--- src/rtl/display_scan_ctrl.sv ---
// display_scan_ctrl: time-multiplexed scan controller for a 4-digit
// common-anode seven-segment display sharing one BCD decoder.
// A new value is captured into a shadow register by `load` and copied to the
// displayed word only when digit 3 finishes, so a frame never mixes values.
// Each digit slot is BLK_CYC blank cycles followed by DIG_CYC lit cycles.
// Optional feature macro: LZ_SUPPRESS_EN (leading-zero suppression of
// digits 3..1; digit 0 always lit).
module display_scan_ctrl #(
  parameter int DIG_CYC = 50000,
  parameter int BLK_CYC = 500
) (
  input  logic        clk,
  input  logic        rst,
  input  logic [15:0] value,
  input  logic        load,
  input  logic        enable,
  output logic [3:0]  BCD,
  output logic [3:0]  an,
  output logic        frame,
  output logic        pend
);

  localparam int MAX_CYC = (DIG_CYC > BLK_CYC) ? DIG_CYC : BLK_CYC;
  localparam int CW      = (MAX_CYC > 1) ? $clog2(MAX_CYC) : 1;
  localparam logic [CW-1:0] BLK_LAST = CW'(BLK_CYC - 1);
  localparam logic [CW-1:0] DIG_LAST = CW'(DIG_CYC - 1);

  typedef enum logic {
    ST_BLANK = 1'b0,
    ST_SHOW  = 1'b1
  } state_t;

  state_t        r_state;
  logic [CW-1:0] r_cnt;
  logic [1:0]    r_idx;
  logic [15:0]   r_shadow;
  logic [15:0]   r_active;
  logic          r_pend;
  logic [3:0]    r_bcd;
  logic [3:0]    r_an;
  logic          r_frame;

  state_t        w_state_next;
  logic [CW-1:0] w_cnt_next;
  logic [1:0]    w_idx_next;
  logic [15:0]   w_shadow_next;
  logic [15:0]   w_active_next;
  logic          w_pend_next;
  logic          w_wrap;
  logic          w_suppress;
  logic [3:0]    w_bcd_next;
  logic [3:0]    w_an_next;

  // State register plus all registered outputs; reset parks the scan at the
  // start of the blank slot for digit 0 with everything dark.
  always_ff @(posedge clk) begin
    if (rst) begin
      r_state  <= ST_BLANK;
      r_cnt    <= '0;
      r_idx    <= 2'd0;
      r_shadow <= 16'd0;
      r_active <= 16'd0;
      r_pend   <= 1'b0;
      r_bcd    <= 4'd0;
      r_an     <= 4'b1111;
      r_frame  <= 1'b0;
    end else begin
      r_state  <= w_state_next;
      r_cnt    <= w_cnt_next;
      r_idx    <= w_idx_next;
      r_shadow <= w_shadow_next;
      r_active <= w_active_next;
      r_pend   <= w_pend_next;
      r_bcd    <= w_bcd_next;
      r_an     <= w_an_next;
      r_frame  <= w_wrap;
    end
  end

  // Slot sequencing, digit advance, frame wrap and shadow/active handover.
  always_comb begin
    w_state_next = r_state;
    w_cnt_next   = r_cnt + CW'(1);
    w_idx_next   = r_idx;
    w_wrap       = 1'b0;
    case (r_state)
      ST_BLANK: begin
        if (r_cnt == BLK_LAST) begin
          w_state_next = ST_SHOW;
          w_cnt_next   = '0;
        end
      end
      ST_SHOW: begin
        if (r_cnt == DIG_LAST) begin
          w_state_next = ST_BLANK;
          w_cnt_next   = '0;
          w_idx_next   = r_idx + 2'd1;
          w_wrap       = (r_idx == 2'd3);
        end
      end
      default: begin
        w_state_next = ST_BLANK;
        w_cnt_next   = '0;
      end
    endcase
    // The wrap copies the shadow as it stood before this edge; a load on the
    // same edge lands in the shadow and remains pending for the next wrap.
    w_active_next = (w_wrap && r_pend) ? r_shadow : r_active;
    w_shadow_next = load ? value : r_shadow;
    w_pend_next   = load ? 1'b1 : (w_wrap ? 1'b0 : r_pend);
  end

`ifdef LZ_SUPPRESS_EN
  // Digit i (i>0) stays dark when it and every digit above it are zero.
  assign w_suppress = (w_idx_next != 2'd0) &&
                      ((w_active_next >> {w_idx_next, 2'b00}) == 16'd0);
`else
  assign w_suppress = 1'b0;
`endif

  // Output decode for the coming cycle: the nibble is pre-driven during blank
  // so the decoder settles before the anode turns on.
  always_comb begin
    w_bcd_next = w_active_next[{w_idx_next, 2'b00} +: 4];
    w_an_next  = 4'b1111;
    if (w_state_next == ST_SHOW && enable && !w_suppress) begin
      w_an_next = ~(4'b0001 << w_idx_next);
    end
  end

  assign BCD   = r_bcd;
  assign an    = r_an;
  assign frame = r_frame;
  assign pend  = r_pend;

endmodule
--- config.mk ---
export PLATFORM = ihp-sg13g2
export DESIGN_NAME = display_scan_ctrl
export DESIGN_NICKNAME = d
export VERILOG_FILES = /design/src/rtl/display_scan_ctrl.sv
export SDC_FILE = /design/constraint.sdc
export NUM_CORES = 1
export LEC_CHECK = 0
export BUFFER_PORTS_ARGS = -buffer_cell sg13g2_buf_2
export CAP_MARGIN = 25
export CORE_ASPECT_RATIO = 1.5
export CORE_MARGIN = 20
export CORE_UTILIZATION = 35
export CTS_CLUSTER_SIZE = 6
export DETAILED_ROUTE_END_ITERATION = 7
export SLEW_MARGIN = 20
export SYNTH_ARGS = -nofsm -noshare
export SYNTH_HDL_FRONTEND = slang
export SYNTH_SLANG_ARGS = --single-unit
--- constraint.sdc ---
create_clock -name clk -period 4.1 [get_ports clk]
set_input_delay 0.41 -clock clk [delete_from_list [all_inputs] [get_ports clk]]
set_output_delay 0.41 -clock clk [all_outputs]
set_load 0.01 [all_outputs]
--- ihp-sg13g2_excerpts/config.mk ---
# Some lines of ihp-sg13g2/config.mk
# The design's config.mk overrides what is set with ?=.
export DONT_USE_CELLS += \
sg13g2_lgcp_1 \
sg13g2_sighold \
sg13g2_slgcp_1 \
sg13g2_dfrbp_2
export MIN_ROUTING_LAYER    ?= Metal2
export MAX_ROUTING_LAYER    ?= Metal5
--- ihp-sg13g2_excerpts/tech.lef ---
# Some lines of ihp-sg13g2/lef/sg13g2_tech.lef
LAYER Metal1
  TYPE ROUTING ;
  DIRECTION HORIZONTAL ;
  PITCH 0.42 ;
  WIDTH 0.16 ;
END Metal1
LAYER Metal2
  TYPE ROUTING ;
  DIRECTION VERTICAL ;
  PITCH 0.48 ;
  WIDTH 0.20 ;
END Metal2
LAYER Metal3
  TYPE ROUTING ;
  DIRECTION HORIZONTAL ;
  PITCH 0.42 ;
  WIDTH 0.20 ;
END Metal3
LAYER Metal4
  TYPE ROUTING ;
  DIRECTION VERTICAL ;
  PITCH 0.48 ;
  WIDTH 0.20 ;
END Metal4
LAYER Metal5
  TYPE ROUTING ;
  DIRECTION HORIZONTAL ;
  PITCH 0.42 ;
  WIDTH 0.20 ;
END Metal5
# Some lines of ihp-sg13g2/lef/sg13g2_stdcell.lef
SITE CoreSite
  CLASS CORE ;
  SIZE 0.48 BY 3.78 ;
END CoreSite
--- ihp-sg13g2_excerpts/setRC.tcl ---
# Some lines of ihp-sg13g2/setRC.tcl
# Resistance in kohm and capacitance in pF, per um of wire. Final timing uses extracted values instead.
set_layer_rc -layer Metal2 -resistance 2.53519E-03 -capacitance 1.69121E-04
set_layer_rc -layer Metal3 -resistance 1.54329E-03 -capacitance 1.82832E-04
set_layer_rc -layer Metal4 -resistance 6.31424E-04 -capacitance 1.66454E-04
set_layer_rc -layer Metal5 -resistance 6.84051E-04 -capacitance 8.57431E-05
set_wire_rc -signal -resistance 2.07259E-03 -capacitance 1.73072E-04
set_wire_rc -clock -resistance 2.48603E-03 -capacitance 1.44812E-04
--- ihp-sg13g2_excerpts/cells.lib ---
/* An excerpt, not the whole library; the values are those that the flow read. It holds, for a
   selection of cell families, the type with the most total area after synthesis of run 1. It also
   covers part of the worst setup path after synthesis of run 1. Delay tables are given for some
   arcs of that path, cut to the rows and columns near its slews and loads. Further tables are
   examples, with their first few index points only. Other cells, attributes and tables are omitted.
   */
/* ihp-sg13g2/lib/sg13g2_stdcell_typ_1p20V_25C.lib */
library (sg13g2_stdcell_typ_1p20V_25C) {
  delay_model : table_lookup;
  capacitive_load_unit (1,pf);
  leakage_power_unit : "1pW";
  time_unit : "1ns";
  voltage_unit : "1V";
  input_threshold_pct_fall : 50;
  input_threshold_pct_rise : 50;
  nom_temperature : 25;
  nom_voltage : 1.2;
  output_threshold_pct_fall : 50;
  output_threshold_pct_rise : 50;
  slew_lower_threshold_pct_fall : 20;
  slew_lower_threshold_pct_rise : 20;
  slew_upper_threshold_pct_fall : 80;
  slew_upper_threshold_pct_rise : 80;
  operating_conditions (sg13g2_stdcell_typ_1p20V_25C) {
    process : 1;
    temperature : 25;
    voltage : 1.2;
  }
  power_lut_template (POWER_7x7ds1) {
    variable_1 : input_transition_time;
    variable_2 : total_output_net_capacitance;
  }
  lu_table_template (TIMING_DELAY_7x7ds1) {
    variable_1 : input_net_transition;
    variable_2 : total_output_net_capacitance;
  }
  power_lut_template (passive_POWER_7x1ds1) {
    variable_1 : input_transition_time;
  }
  cell (sg13g2_a21oi_1) {
    area : 9.072;
    cell_leakage_power : 114.477;
    pin (Y) {
      direction : "output";
      function : "!((A1*A2)+B1)";
      max_capacitance : 0.3;
    }
    pin (A1) {
      direction : "input";
      capacitance : 0.00301392;
    }
    pin (A2) {
      direction : "input";
      capacitance : 0.00304949;
    }
    pin (B1) {
      direction : "input";
      capacitance : 0.00287829;
    }
  }
  cell (sg13g2_buf_4) {
    area : 14.5152;
    pin (X) {
      direction : "output";
      function : "A";
      max_capacitance : 1.2;
      timing () {
        related_pin : "A";
        timing_sense : positive_unate;
        timing_type : combinational;
        cell_rise (TIMING_DELAY_7x7ds1) {
          index_1 ("0.0966, 0.174, 0.3294");
          index_2 ("0.001, 0.0936, 0.156");
          values ( \
            "0.112562, 0.189354, 0.233147", \
            "0.142069, 0.221334, 0.264958", \
            "0.186016, 0.270647, 0.313167" \
          );
        }
      }
    }
    pin (A) {
      direction : "input";
      capacitance : 0.00370215;
    }
  }
  cell (sg13g2_buf_8) {
    area : 23.5872;
    pin (X) {
      direction : "output";
      function : "A";
      max_capacitance : 2.4;
      timing () {
        related_pin : "A";
        timing_sense : positive_unate;
        timing_type : combinational;
        cell_rise (TIMING_DELAY_7x7ds1) {
          index_1 ("0.0186, 0.0966");
          index_2 ("0.001, 0.1872");
          values ( \
            "0.0558704, 0.128711", \
            "0.0936785, 0.167695" \
          );
        }
      }
    }
    pin (A) {
      direction : "input";
      capacitance : 0.00856578;
    }
  }
  cell (sg13g2_dfrbpq_1) {
    area : 48.9888;
    cell_leakage_power : 510.516;
    pin (Q) {
      direction : "output";
      function : "IQ";
      max_capacitance : 0.3;
      timing () {
        related_pin : "CLK";
        timing_sense : non_unate;
        timing_type : rising_edge;
        cell_rise (TIMING_DELAY_7x7ds1) {
          index_1 ("0.0186, 0.0966");
          index_2 ("0.001, 0.0234, 0.039");
          values ( \
            "0.156312, 0.221556, 0.264872", \
            "0.193883, 0.259702, 0.303134" \
          );
        }
      }
    }
    pin (CLK) {
      direction : "input";
      capacitance : 0.00276968;
      internal_power () {
        rise_power (passive_POWER_7x1ds1) {
          index_1 ("0.0186, 0.0966, 0.174");
          values ( \
            "0.0110468, 0.0106605, 0.0106869" \
          );
        }
      }
    }
    pin (D) {
      direction : "input";
      capacitance : 0.00141962;
    }
    pin (RESET_B) {
      direction : "input";
      capacitance : 0.00508666;
    }
    ff (IQ,IQN) {
      clear : "RESET_B'";
      clocked_on : "CLK";
      next_state : "D";
    }
  }
  cell (sg13g2_mux2_1) {
    area : 18.144;
    cell_leakage_power : 246.339;
    pin (X) {
      direction : "output";
      function : "(!S*A0)+(S*A1)";
      max_capacitance : 0.3;
    }
    pin (A0) {
      direction : "input";
      capacitance : 0.00278055;
    }
    pin (A1) {
      direction : "input";
      capacitance : 0.00288461;
    }
    pin (S) {
      direction : "input";
      capacitance : 0.00505031;
    }
  }
  cell (sg13g2_mux4_1) {
    area : 38.1024;
    pin (X) {
      direction : "output";
      function : "(A0*(!S0*!S1))+(A1*(S0*!S1))+(A2*(!S0*S1))+(A3*(S0*S1))";
      max_capacitance : 0.3;
      timing () {
        related_pin : "A1";
        timing_sense : positive_unate;
        timing_type : combinational;
        cell_fall (TIMING_DELAY_7x7ds1) {
          index_1 ("0.0186, 0.0966, 0.174");
          index_2 ("0.001, 0.0234");
          values ( \
            "0.161784, 0.241322", \
            "0.192336, 0.271941", \
            "0.216692, 0.296882" \
          );
        }
      }
    }
    pin (A0) {
      direction : "input";
      capacitance : 0.0027824;
    }
    pin (A1) {
      direction : "input";
      capacitance : 0.00275974;
    }
    pin (A2) {
      direction : "input";
      capacitance : 0.00278105;
    }
    pin (A3) {
      direction : "input";
      capacitance : 0.00284281;
    }
    pin (S0) {
      direction : "input";
      capacitance : 0.00824878;
    }
    pin (S1) {
      direction : "input";
      capacitance : 0.00501805;
    }
  }
  cell (sg13g2_nand2_1) {
    area : 7.2576;
    cell_leakage_power : 81.2456;
    pin (Y) {
      direction : "output";
      function : "!(A*B)";
      max_capacitance : 0.3;
      internal_power () {
        related_pin : "B";
        rise_power (POWER_7x7ds1) {
          index_1 ("0.0186, 0.0966");
          index_2 ("0.001, 0.0234, 0.039");
          values ( \
            "0.00191815, 0.00206323, 0.00203896", \
            "0.00176814, 0.00192937, 0.00193448" \
          );
        }
      }
    }
    pin (A) {
      direction : "input";
      capacitance : 0.00288593;
    }
    pin (B) {
      direction : "input";
      capacitance : 0.00297812;
    }
  }
  cell (sg13g2_nand4_1) {
    area : 10.8864;
    pin (Y) {
      direction : "output";
      function : "!(A*B*C*D)";
      max_capacitance : 0.3;
      timing () {
        related_pin : "D";
        timing_sense : negative_unate;
        timing_type : combinational;
        cell_fall (TIMING_DELAY_7x7ds1) {
          index_1 ("0.0186, 0.0966");
          index_2 ("0.001, 0.0234");
          values ( \
            "0.0829563, 0.26089", \
            "0.108794, 0.289985" \
          );
        }
      }
    }
    pin (A) {
      direction : "input";
      capacitance : 0.00287103;
    }
    pin (B) {
      direction : "input";
      capacitance : 0.00301034;
    }
    pin (C) {
      direction : "input";
      capacitance : 0.00302907;
    }
    pin (D) {
      direction : "input";
      capacitance : 0.00299934;
    }
  }
  cell (sg13g2_nor2_1) {
    area : 7.2576;
    cell_leakage_power : 82.9235;
    pin (Y) {
      direction : "output";
      function : "!(A+B)";
      max_capacitance : 0.3;
    }
    pin (A) {
      direction : "input";
      capacitance : 0.00304068;
    }
    pin (B) {
      direction : "input";
      capacitance : 0.00291906;
    }
  }
  cell (sg13g2_nor2b_2) {
    area : 12.7008;
    pin (Y) {
      direction : "output";
      function : "!(A+!B_N)";
      max_capacitance : 0.6;
      timing () {
        related_pin : "B_N";
        timing_sense : positive_unate;
        timing_type : combinational;
        cell_rise (TIMING_DELAY_7x7ds1) {
          index_1 ("0.0186, 0.0966, 0.174");
          index_2 ("0.001, 0.0468");
          values ( \
            "0.0785573, 0.213982", \
            "0.116584, 0.252127", \
            "0.14183, 0.278166" \
          );
        }
      }
    }
    pin (A) {
      direction : "input";
      capacitance : 0.00567165;
    }
    pin (B_N) {
      direction : "input";
      capacitance : 0.00268047;
    }
  }
  cell (sg13g2_nor4_1) {
    area : 10.8864;
    pin (Y) {
      direction : "output";
      function : "!(A+B+C+D)";
      max_capacitance : 0.3;
      timing () {
        related_pin : "C";
        timing_sense : negative_unate;
        timing_type : combinational;
        cell_rise (TIMING_DELAY_7x7ds1) {
          index_1 ("0.0186, 0.0966, 0.174");
          index_2 ("0.001, 0.0234");
          values ( \
            "0.0976314, 0.364548", \
            "0.121566, 0.390387", \
            "0.138547, 0.414868" \
          );
        }
      }
    }
    pin (A) {
      direction : "input";
      capacitance : 0.00298675;
    }
    pin (B) {
      direction : "input";
      capacitance : 0.003003;
    }
    pin (C) {
      direction : "input";
      capacitance : 0.00297233;
    }
    pin (D) {
      direction : "input";
      capacitance : 0.00283259;
    }
  }
}
# Cells and area after synthesis of run 1, for the excerpt's cell types
# synth_cell_usage
lib_cell	n	total_area_um2
dfrbpq_1	61	2988.3
nand2_1	78	566.1
a21oi_1	40	362.9
mux2_1	11	199.6
nor2_1	20	145.2
buf_8	4	94.3
mux4_1	2	76.2
nand4_1	5	54.4
nor4_1	3	32.7
buf_4	2	29.0
nor2b_2	1	12.7
types not in the excerpt (20)	81	909.0
total	308	5470.4

# Cell delays on the worst setup path before layout of run 1
# OpenSTA, ideal clock, no wires.
# synth_path_start
path_type	flip-flop to flip-flop
launch_clock_arrival_ns	0.0000
# synth_path_arcs
lib_cell	arc	edge_in_out	input_transition_ns	fanout	load_cap_pF	arc_delay_ns
dfrbpq_1	CLK->Q	rise->rise	0.0000	4	0.0146	0.1869
nor2b_2	B_N->Y	rise->rise	0.0694	1	0.0031	0.1096
nand4_1	D->Y	rise->fall	0.0391	3	0.0112	0.1712
nor4_1	C->Y	fall->rise	0.1613	1	0.0039	0.1709
buf_4	A->X	rise->rise	0.1402	9	0.0474	0.1684
buf_8	A->X	rise->rise	0.0669	10	0.0332	0.0920
mux2_1	S->X	rise->fall	0.0320	1	0.0027	0.1494
mux4_1	A1->X	fall->fall	0.0348	1	0.0022	0.1725
nor2b_1	B_N->Y	fall->fall	0.0362	1	0.0014	0.0675
# synth_path_end
arrival_ns	1.2884
t_required_ns	3.9776
path_slack_ns	2.6892

==> summary.md, run 1 <==
| Metric | Value |
|---|---|
| Drt initial violations | `81` |
| Total iterations of the first detailed-routing run | `4` |
| Most frequently used cell type in the post-synthesis netlist | `nand2_1` |
| Peak Freq | `around 550 MHz` |
| Place WS | `2.31 ns` |
| Period utilization | `44.4%` |
| Worst-path clk slew | `around 0.030 ns` |
| Cell type with the largest total area after synthesis | `dfrbpq_1` |
| Most instantiated cells after synthesis | `nand2_1 (78), dfrbpq_1 (61), a21oi_1 (40), nor2_1 (20)` |
| Area used by sequential logic in the layout | `2990 µm²` |
| Number of top-level pins | `30` |
| Outcome | `finished with violations` |
| Synthesis-to-finish area growth | `25.6%` |
| Number of buffer cells added on primary ports | `29` |
| Compound-cell area share of the yosys netlist | `7.13%` |
| Total number of tap cells | `0` |
| Simple-Gate Fraction of Synth Area | `21.8%` |
| Fill cell total of the finished layout | `slightly above 900` |
| Flop2flop setup slack | `roughly 2.3 ns` |
| Rows | `39` |
| Remaining DRCs | `0` |
| Fin crit period | `between 1.5 and 2 ns` |
| R2r endpoint | `r_active[7]$_SDFF_PP0_` |
| Overall track demand over capacity in global routing | `4.67%` |
| Crit Path Category | `flop to flop` |
| Via-per-instance ratio | `approximately 5.3` |
| Total negative slack | `0 ns` |
| Post-synthesis share of cell area spent on xor and xnor gates | `around 4.2%` |
| Wire length of the first global-routing pass | `~14000 µm` |
| Post-synthesis cell area | `roughly 5500 µm²` |
| Top-area cell type share of the netlist area | `54.6%` |
| Combinational Power Share | `about 2.0%` |
| Master cell of the clock root buffer | `buf_8` |
| Internal Power | `1.41 mW` |
| WP data arrival | `between 1.5 and 2 ns` |
| Chip Height | `193 µm` |
| Remaining Overflow, GRT | `0` |
| Total die area | `27400 µm²` |
| Number of global-route vias before repair | `2329` |
| Area of combinational cells with multiple inputs | `between 2000 and 2500 µm²` |
| Leading post-synthesis cells by cell area | `dfrbpq_1 (55%), nand2_1 (10%), a21oi_1 (6.6%)` |
| Post-synthesis instance total | `308` |
| Clock tree from TritonCTS | `done` |
| Hold/Removal Path Class | `flop to flop` |
| Largest net degree at the start of global routing | `17` |
| Pwr Density | `240 nW/µm²` |
| Worst slew pin tran | `roughly 0.40 ns` |
| Reported leakage power | `between 500 and 600 nW` |
| Number of sinks driven by the clock tree | `61` |
| Clock insertion delay at the later pin of the skew report | `0.29 ns` |
| Prevailing post-synth register cell | `dfrbpq_1` |
| Most crowded layer after global routing | `Metal2` |
| Global-route track usage on Metal2 | `12.6%` |
| R2R Path Start | `r_cnt[9]$_SDFF_PP0_` |
| Total of warnings raised by yosys | `1` |
| Crit path launch type | `flop` |
| Setup repair after global routing missed its margin | `false` |
| Slew Viols, Final | `0` |
| Pins over their fanout limit | `1` |
| Clock power share | `48.3%` |
| Hold buffer count at cts | `0` |
| Max Buffers Root-to-Sink | `2` |
| Worst R2R Path Depth | `8` |
| Setup skew after layout | `0.00366 ns` |
| Cts bufs inserted | `17` |
| Routed vias | `roughly 2200` |
| Worst IR Drop VDD | `about 4100 µV` |
| Initial antenna violation count | `0` |
| Switching part of the total | `14.5%` |
| Portion of the post-synthesis area used by sequential elements | `54.6%` |
| Nature of the critical path endpoint | `flop` |
| Global placer's final weighted congestion | `between 0.5 and 0.6` |
| Routing usage on Metal3 | `6.74%` |
| Antenna Violating Nets Remaining | `0` |
| Metal4 layer usage reported by global route | `0%` |
| Total Nets Final | `439` |
| Synth cell types | `31` |
| Avg Cell Area, Syn | `17.8 µm²` |
| Floorplan die width | `142 µm` |
| Count of final setup violators | `0` |
| Violated checks | `max-fanout violations` |
| Switching power of the nets | `0.240 mW` |
| Initial Util | `36.5%` |
| Worst hold path endpoint | `r_active[12]$_SDFF_PP0_` |
| FF+latch count, synth | `between 60 and 70` |
| # Max-Cap Violations | `0` |
| Sequential group share of total power | `between 40 and 50%` |
| Overall routed net length | `8590 µm` |
| Smallest hold slack | `0.296 ns` |
| Fraction of layout instances using a drive strength above 1 | `13.8%` |
| Combinational family with the most area after synthesis | `simple AND/OR/NAND/NOR gates` |
| Depth of the CTS H-tree | `4` |
| Slack of the critical path | `2.28 ns` |
| Worst Hold Launch | `r_shadow[12]$_SDFFE_PP0P_` |
| Antenna diode instance count | `0` |
| Post-synthesis mux area share | `7.60%` |
| Worst slew slack as a fraction of its limit | `84.2%` |
| Data required time at the worst endpoint | `4.26 ns` |
| Biggest fanout along the worst timing path | `8` |
| Core Footprint | `15000 µm²` |
| Buffer count from post-CTS setup fixing | `0` |
| Number of endpoints with negative hold slack in the final report | `0` |
| Hold path depth | `2` |
| Cts repair resizes | `0` |
| Post-detailed-placement half-perimeter wirelength | `6600 µm` |
| Per-cell routed wire length | `20.5 µm` |
through the flow:
stage	instances	instance area, µm²	power (mW)	utilization, %
2_1_floorplan	368	5910	0.846	-
5_1_grt	420	6870	1.69	45.8
4_1_cts	420	6870	1.66	45.8
3_5_place_dp	400	6110	0.859	40.7
3_3_place_gp	400	6110	0.858	40.7
6_report	420	6870	1.65	45.8
registers in the layout, indices dropped and copies added, names as in the netlist:
signal	cells
BCD	4
an	4
frame	1
pend	1
r_active	16
r_cnt	16
r_idx	2
r_shadow	16
r_state	1
metal layers:
metal / wire [µm] / vias to the layer above
Metal5: 0 / -
Metal1: - / 1244
Metal3: 3350 / 23
Metal2: 5130 / 969
Metal4: 115 / 0
critical path: stages, from the launching register on:
cell	delay, ns
dfrbpq_1	0.21
nor2b_2	0.12
nand4_1	0.21
nor4_1	0.39
buf_1	0.29
nand4_1	0.18
buf_1	0.17
nand2_1	0.07
a21oi_1	0.06
cell type report:
type                    count  area share [%]
clock buffers              17            10.9
multi-input cells         223            32.5
tie cells                  61            6.44
flip-flops and latches     61            43.5
inverters                   4           0.317
clock inverters             3           0.238
repair buffers             51            6.15
layout by cell type (no fill, tap or decap), types with 2 or more instances in the layout:
| cell type | instances |
|---|---|
| nor2b_1 | 8 |
| buf_16 | 16 |
| and4_1 | 2 |
| inv_1 | 7 |
| buf_2 | 29 |
| xnor2_1 | 7 |
| nand4_1 | 5 |
| nand2_1 | 78 |
| mux2_1 | 11 |
| nand3b_1 | 2 |
| dfrbpq_1 | 61 |
| mux4_1 | 2 |
| buf_1 | 22 |
| nor4_1 | 3 |
| mux2_2 | 7 |
| o21ai_1 | 3 |
| nor3_1 | 7 |
| nand2b_1 | 5 |
| tiehi | 61 |
| a21oi_1 | 40 |
| xor2_1 | 9 |
| nor2_1 | 20 |
| and3_1 | 2 |
| nand3_1 | 5 |
| nor3_2 | 2 |
cell families (layout without fill, tap and decap cells):
logic type | count (synthesis) | count (layout)
other | 1 | 61
DFF | 61 | 61
xor gates and xnor gates | 16 | 16
AOI/OAI and AO/OA | 43 | 43
buffers and inverters | 23 | 75
and+or+nand+nor | 144 | 144
muxes | 20 | 20
power groups by stage:
stage               registers (mW)  clock network (mW)  logic (mW)
finish                       0.819               0.798      0.0338
detailed placement           0.826                   0      0.0335
floorplan                    0.823                   0      0.0223
CTS                          0.819               0.812      0.0337
global placement             0.826                   0      0.0329
global route                 0.820               0.835      0.0389
how the worst max path moves through the flow:
| stage | depth (start not counted) | slack [ns] | end | from |
|---|---|---|---|---|
| floorplan | 8 | 2.69 | BCD[1]$_SDFF_PP0_ | r_cnt[9]$_SDFF_PP0_ |
| global placement | 8 | 2.37 | r_active[14]$_SDFF_PP0_ | r_cnt[9]$_SDFF_PP0_ |
| detailed placement | 8 | 2.31 | r_active[15]$_SDFF_PP0_ | r_cnt[9]$_SDFF_PP0_ |
| CTS | 8 | 2.27 | r_active[15]$_SDFF_PP0_ | r_cnt[9]$_SDFF_PP0_ |
| global route | 8 | 2.09 | r_active[7]$_SDFF_PP0_ | r_cnt[9]$_SDFF_PP0_ |
| finish | 8 | 2.28 | r_active[7]$_SDFF_PP0_ | r_cnt[9]$_SDFF_PP0_ |
No activity file was read; power rests on OpenSTA's default activity.
==> run 2, diff against run 1 <==
==> constraint.sdc (replaced) <==
create_clock -name clk -period 1.9 [get_ports clk]
set_input_delay 0.19 -clock clk [delete_from_list [all_inputs] [get_ports clk]]
set_output_delay 0.19 -clock clk [all_outputs]
set_load 0.01 [all_outputs]
==> summary.md, run 2 (synthesized netlist as in run 1, its figures left out) <==
| Metric | Value |
|---|---|
| Outcome | `finished with violations` |
| Violated checks | `max-fanout violations` |
| Largest net degree at the start of global routing | `17` |
| Number of sinks driven by the clock tree | `between 60 and 70` |
| Crit Path Category | `flop to flop` |
| Count of final setup violators | `0` |
| Max Buffers Root-to-Sink | `2` |
| Antenna Violating Nets Remaining | `0` |
| Remaining Overflow, GRT | `0` |
| Number of top-level pins | `30` |
| Total number of tap cells | `0` |
| Stage delay of the slowest cell on the critical path | `0.30 ns` |
| Worst-path clk slew | `approximately 0.03 ns` |
| Cells traversed along the worst timing path | `nor2b_2 -> nand4_1 -> nor4_1 -> buf_1 -> nand4_1 -> buf_1 -> nand2_1 -> a21oi_1` |
| Clock tree from TritonCTS | `done` |
| Routed vias | `2172` |
| Clock insertion delay at the later pin of the skew report | `0.30 ns` |
| Number of endpoints with negative hold slack in the final report | `0` |
| Antenna diode instance count | `0` |
| Setup skew after layout | `0.0136 ns` |
| Pwr Density | `517 nW/µm²` |
| Chip Height | `193 µm` |
| Number of global-route vias before repair | `2267` |
| Master cell of the clock root buffer | `buf_8` |
| Nature of the critical path endpoint | `flop` |
| Rows | `39` |
| Overall track demand over capacity in global routing | `4.70%` |
| Total Nets Final | `443` |
| Number of buffer cells added on primary ports | `29` |
| Depth of the CTS H-tree | `4` |
| Core Footprint | `between 15000 and 20000 µm²` |
| Wire length of the first global-routing pass | `13700 µm` |
| Cts repair resizes | `0` |
| WP data arrival | `1.86 ns` |
| Synthesis-to-finish area growth | `26.2%` |
| Cts bufs inserted | `17` |
| Global placer's final weighted congestion | `0.503` |
| Crit path launch type | `flop` |
| Pins over their fanout limit | `1` |
| Buffer count from post-CTS setup fixing | `0` |
| Drt initial violations | `77` |
| # Max-Cap Violations | `0` |
| Total die area | `27400 µm²` |
| Hold buffer count at cts | `0` |
| Hold/Removal Path Class | `primary input to flop` |
| Worst IR Drop VDD | `between 4000 and 5000 µV` |
| Instance area at placement | `6140 µm²` |
| Via-per-instance ratio | `5.12` |
| Commonest non-fill, non-tap cells in the layout | `nand2_1 (78), dfrbpq_1 (61), tiehi (61), a21oi_1 (40), buf_2 (29)` |
| Fin crit period | `1.69 ns` |
| Worst slew pin tran | `0.282 ns` |
| Initial antenna violation count | `0` |
| Data required time at the worst endpoint | `2.07 ns` |
| Setup repair after global routing missed its margin | `false` |
| Total negative slack | `0 ns` |
| Per-cell routed wire length | `19.6 µm` |
| Floorplan die width | `approximately 140 µm` |
| Most common cell after layout, fill and taps aside | `nand2_1` |
| Period utilization | `about 90%` |
| Remaining DRCs | `0` |
| Biggest registers after layout | `r_active (16), r_cnt (16), r_shadow (16)` |
| Area of all placed cells without fillers | `6900 µm²` |
| Post-detailed-placement half-perimeter wirelength | `6510 µm` |
| Fraction of layout instances using a drive strength above 1 | `a little over an eighth` |
| Total iterations of the first detailed-routing run | `4` |
| Slew Viols, Final | `0` |
| Smallest hold slack | `0.0314 ns` |
| Reported leakage power | `540 nW` |
| Initial Util | `approximately 36%` |
| Overall routed net length | `8320 µm` |
| Biggest fanout along the worst timing path | `8` |
| Worst slew slack as a fraction of its limit | `88.8%` |
| Fill cell total of the finished layout | `897` |
| Peak Freq | `590 MHz` |
| Critical Path Slowest Stage Cell | `nor4_1` |
[run 2: path summary, 6_finish.rpt]
check	from	endpoint	slack [ns]	cells past startpoint
worst max register to register	r_cnt[9]$_SDFF_PP0_	r_active[8]$_SDFF_PP0_	0.21	8
worst min-delay path	rst	r_cnt[12]$_SDFF_PP0_	0.03	2
worst min register to register	r_active[6]$_SDFF_PP0_	r_active[6]$_SDFF_PP0_	0.29	2
worst max-delay path	r_cnt[9]$_SDFF_PP0_	r_active[8]$_SDFF_PP0_	0.21	8
[run 2: worst max-delay path, delay by kind of cell (launching register included)]
kind / cells / cell delay, ns
simple gates: 5 / 0.87
buf+inv: 2 / 0.42
flops: 1 / 0.21
compound gates: 1 / 0.06
[run 2: layout make-up]
cell class | instances | area, µm² | area share, %
tie | 61 | 443 | 6.41
clock buffer | 17 | 749 | 10.9
inverter | 4 | 21.8 | 0.315
timing repair buffer | 55 | 452 | 6.55
sequential | 61 | 2990 | 43.3
multi-input combinational | 223 | 2230 | 32.3
clock inverter | 3 | 16.3 | 0.237
[run 2: metrics by stage]
| step | utilization (%) | std cells | setup WS (ns) | power [mW] |
|---|---|---|---|---|
| 6_report | 46.0 | 424 | 0.206 | 3.57 |
| 5_1_grt | 46.0 | 424 | 0.0391 | 3.66 |
| 4_1_cts | 46.0 | 424 | 0.198 | 3.59 |
| 3_5_place_dp | 40.9 | 404 | 0.213 | 1.85 |
| 3_3_place_gp | 40.9 | 404 | 0.249 | 1.85 |
| 2_1_floorplan | - | 368 | 0.489 | 1.82 |
[run 2: report_power, final]
part	switching (mW)	total (mW)	internal (mW)
clock	0.466	1.73	1.26
combinational	0.0432	0.0718	0.0285
sequential	0.0133	1.77	1.75
[run 2: per-layer routing]
layer / global-route usage, % / wire, µm / vias up
Metal5: 0 / 0 / -
Metal4: 0 / 113 / 0
Metal3: 6.72 / 3370 / 17
Metal2: 12.8 / 4830 / 899
Metal1: - / - / 1256
==> run 3, diff against run 2 <==
--- a/config.mk
+++ b/config.mk
@@ -12,6 +12,7 @@
 export CORE_UTILIZATION = 35
 export CTS_CLUSTER_SIZE = 6
 export DETAILED_ROUTE_END_ITERATION = 7
+export PLACE_DENSITY_LB_ADDON = 0.1
 export SLEW_MARGIN = 20
 export SYNTH_ARGS = -nofsm -noshare
 export SYNTH_HDL_FRONTEND = slang
==> summary.md, run 3 (synthesized netlist as in run 1, its figures left out) <==
| Metric | Value |
|---|---|
| Outcome | `finished with violations` |
| Violated checks | `max-fanout violations` |
| Hold/Removal Path Class | `primary input to flop` |
| Floorplan die width | `142 µm` |
| Fin crit period | `1.69 ns` |
| Crit Path Category | `flop to flop` |
| Depth of the CTS H-tree | `4` |
| Pwr Density | `515 nW/µm²` |
| Antenna diode instance count | `0` |
| Commonest non-fill, non-tap cells in the layout | `nand2_1 (78), dfrbpq_1 (61), tiehi (61), a21oi_1 (40), buf_2 (31)` |
| Remaining DRCs | `0` |
| Synthesis-to-finish area growth | `26.6%` |
| Critical Path Slowest Stage Cell | `nor4_1` |
| Crit path launch type | `flop` |
| Instance area at placement | `6160 µm²` |
| Antenna Violating Nets Remaining | `0` |
| Smallest hold slack | `0.0736 ns` |
| Area of all placed cells without fillers | `6930 µm²` |
| Max Buffers Root-to-Sink | `2` |
| Buffer count from post-CTS setup fixing | `0` |
| Chip Height | `193 µm` |
| Clock tree from TritonCTS | `done` |
| Combinational Power Share | `2.1%` |
| Cells traversed along the worst timing path | `nor2b_2 -> nand4_1 -> nor4_1 -> buf_1 -> buf_2 -> mux2_2 -> mux4_1 -> nor2b_1` |
| Fraction of layout instances using a drive strength above 1 | `14.3%` |
| Setup skew after layout | `0.00657 ns` |
| Total die area | `27400 µm²` |
| Switching power of the nets | `0.522 mW` |
| Core Footprint | `about 15000 µm²` |
| Total negative slack | `0 ns` |
| Cts bufs inserted | `17` |
| Total number of tap cells | `0` |
| Sequential group share of total power | `slightly below 50%` |
| Number of sinks driven by the clock tree | `61` |
| Slew Viols, Final | `0` |
| Master cell of the clock root buffer | `buf_8` |
| Clock power share | `48.4%` |
| Overall routed net length | `8820 µm` |
| Pins over their fanout limit | `1` |
| Initial Util | `36.5%` |
| Peak Freq | `592 MHz` |
| Worst IR Drop VDD | `5230 µV` |
| Number of top-level pins | `30` |
| Via-per-instance ratio | `5.15` |
| Wire length of the first global-routing pass | `about 14000 µm` |
| Cts repair resizes | `0` |
| Largest net degree at the start of global routing | `17` |
| Nature of the critical path endpoint | `flop` |
| Data required time at the worst endpoint | `2.08 ns` |
| Worst slew pin tran | `0.295 ns` |
| Setup repair after global routing missed its margin | `false` |
| Overall track demand over capacity in global routing | `between 4 and 5%` |
| Switching part of the total | `14.6%` |
| Total Nets Final | `around 450` |
| Global placer's final weighted congestion | `around 0.5` |
| Worst-path clk slew | `0.03 ns` |
| Post-detailed-placement half-perimeter wirelength | `6950 µm` |
| Critical path's top delay family | `simple AND/OR/NAND/NOR gates` |
| Instance count after placement with tap cells included | `406` |
| Stage delay of the slowest cell on the critical path | `0.24 ns` |
| # Max-Cap Violations | `0` |
| Per-cell routed wire length | `20.7 µm` |
| Worst slew slack as a fraction of its limit | `88.2%` |
| Place WS | `0.213 ns` |
| Internal Power | `3.04 mW` |
| Number of endpoints with negative hold slack in the final report | `0` |
| Routed vias | `2192` |
| Clock insertion delay at the later pin of the skew report | `0.29 ns` |
| WP data arrival | `1.87 ns` |
| Reported leakage power | `540 nW` |
| Total buffers and inverters traversed by the critical path | `2` |
| Remaining Overflow, GRT | `0` |
| Total iterations of the first detailed-routing run | `4` |
| Non-filler instance count after layout | `426` |
| Number of buffer cells added on primary ports | `29` |
| Period utilization | `89.0%` |
| Biggest fanout along the worst timing path | `8` |
| Count of final setup violators | `0` |
| Rows | `39` |
| Initial antenna violation count | `0` |
| Biggest registers after layout | `r_active (16), r_cnt (16), r_shadow (16)` |
| Number of global-route vias before repair | `2376` |
| Drt initial violations | `57` |
| Slack of the critical path | `0.210 ns` |
| Most common cell after layout, fill and taps aside | `nand2_1` |
| Hold buffer count at cts | `0` |
-- run 3: cell types whose count changed in the layout (fill, tap and decap cells not counted) --
cell / change
buf_2: +2
buf_1: -1
buf_4: +1
-- run 3: stage by stage --
step,power (mW),utilization [%]
2_1_floorplan,1.82,-
3_3_place_gp,1.85,41.1
3_5_place_dp,1.86,41.1
4_1_cts,3.60,46.2
5_1_grt,3.67,46.2
6_report,3.57,46.2
-- run 3: worst reg2reg max path, stage delays in order, from the launching register on --
cell,delay [ns]
dfrbpq_1,0.22
nor2b_2,0.13
nand4_1,0.20
nor4_1,0.24
buf_1,0.17
buf_2,0.16
mux2_2,0.20
mux4_1,0.19
nor2b_1,0.07
-- run 3: cell type report --
class / count / area (µm²)
clock buffers: 17 / 749
clock inverters: 3 / 16.3
fillers: 902 / 8070
inverters: 4 / 21.8
multi-input cells: 223 / 2230
flip-flops and latches: 61 / 2990
tie cells: 61 / 443
repair buffers: 57 / 477
-- run 3: metal layers --
layer | track usage (%) | routed length [µm] | part of all wire (%)
Metal2 | 13.4 | 5460 | 62
Metal3 | 6.99 | 3330 | 38
Metal4 | 0 | 35 | 0.40
Metal5 | 0 | 0 | 0
-- run 3: final timing paths --
check                                             from                   endpoint  slack (ns)  depth (start not counted)
worst max-delay path               r_cnt[9]$_SDFF_PP0_          BCD[1]$_SDFF_PP0_        0.21                          8
worst min-delay path                         value[10]  r_shadow[10]$_SDFFE_PP0P_        0.07                          3
worst max register to register     r_cnt[9]$_SDFF_PP0_          BCD[1]$_SDFF_PP0_        0.21                          8
worst min register to register  r_active[6]$_SDFF_PP0_     r_active[6]$_SDFF_PP0_        0.29                          2
-- run 3: power by group through the flow --
| stage | clock (mW) | sequential [mW] | combinational [mW] |
|---|---|---|---|
| floorplan | 0 | 1.78 | 0.0480 |
| global placement | 0 | 1.78 | 0.0729 |
| detailed placement | 0 | 1.78 | 0.0737 |
| CTS | 1.76 | 1.77 | 0.0741 |
| global route | 1.81 | 1.77 | 0.0862 |
| finish | 1.73 | 1.77 | 0.0737 |
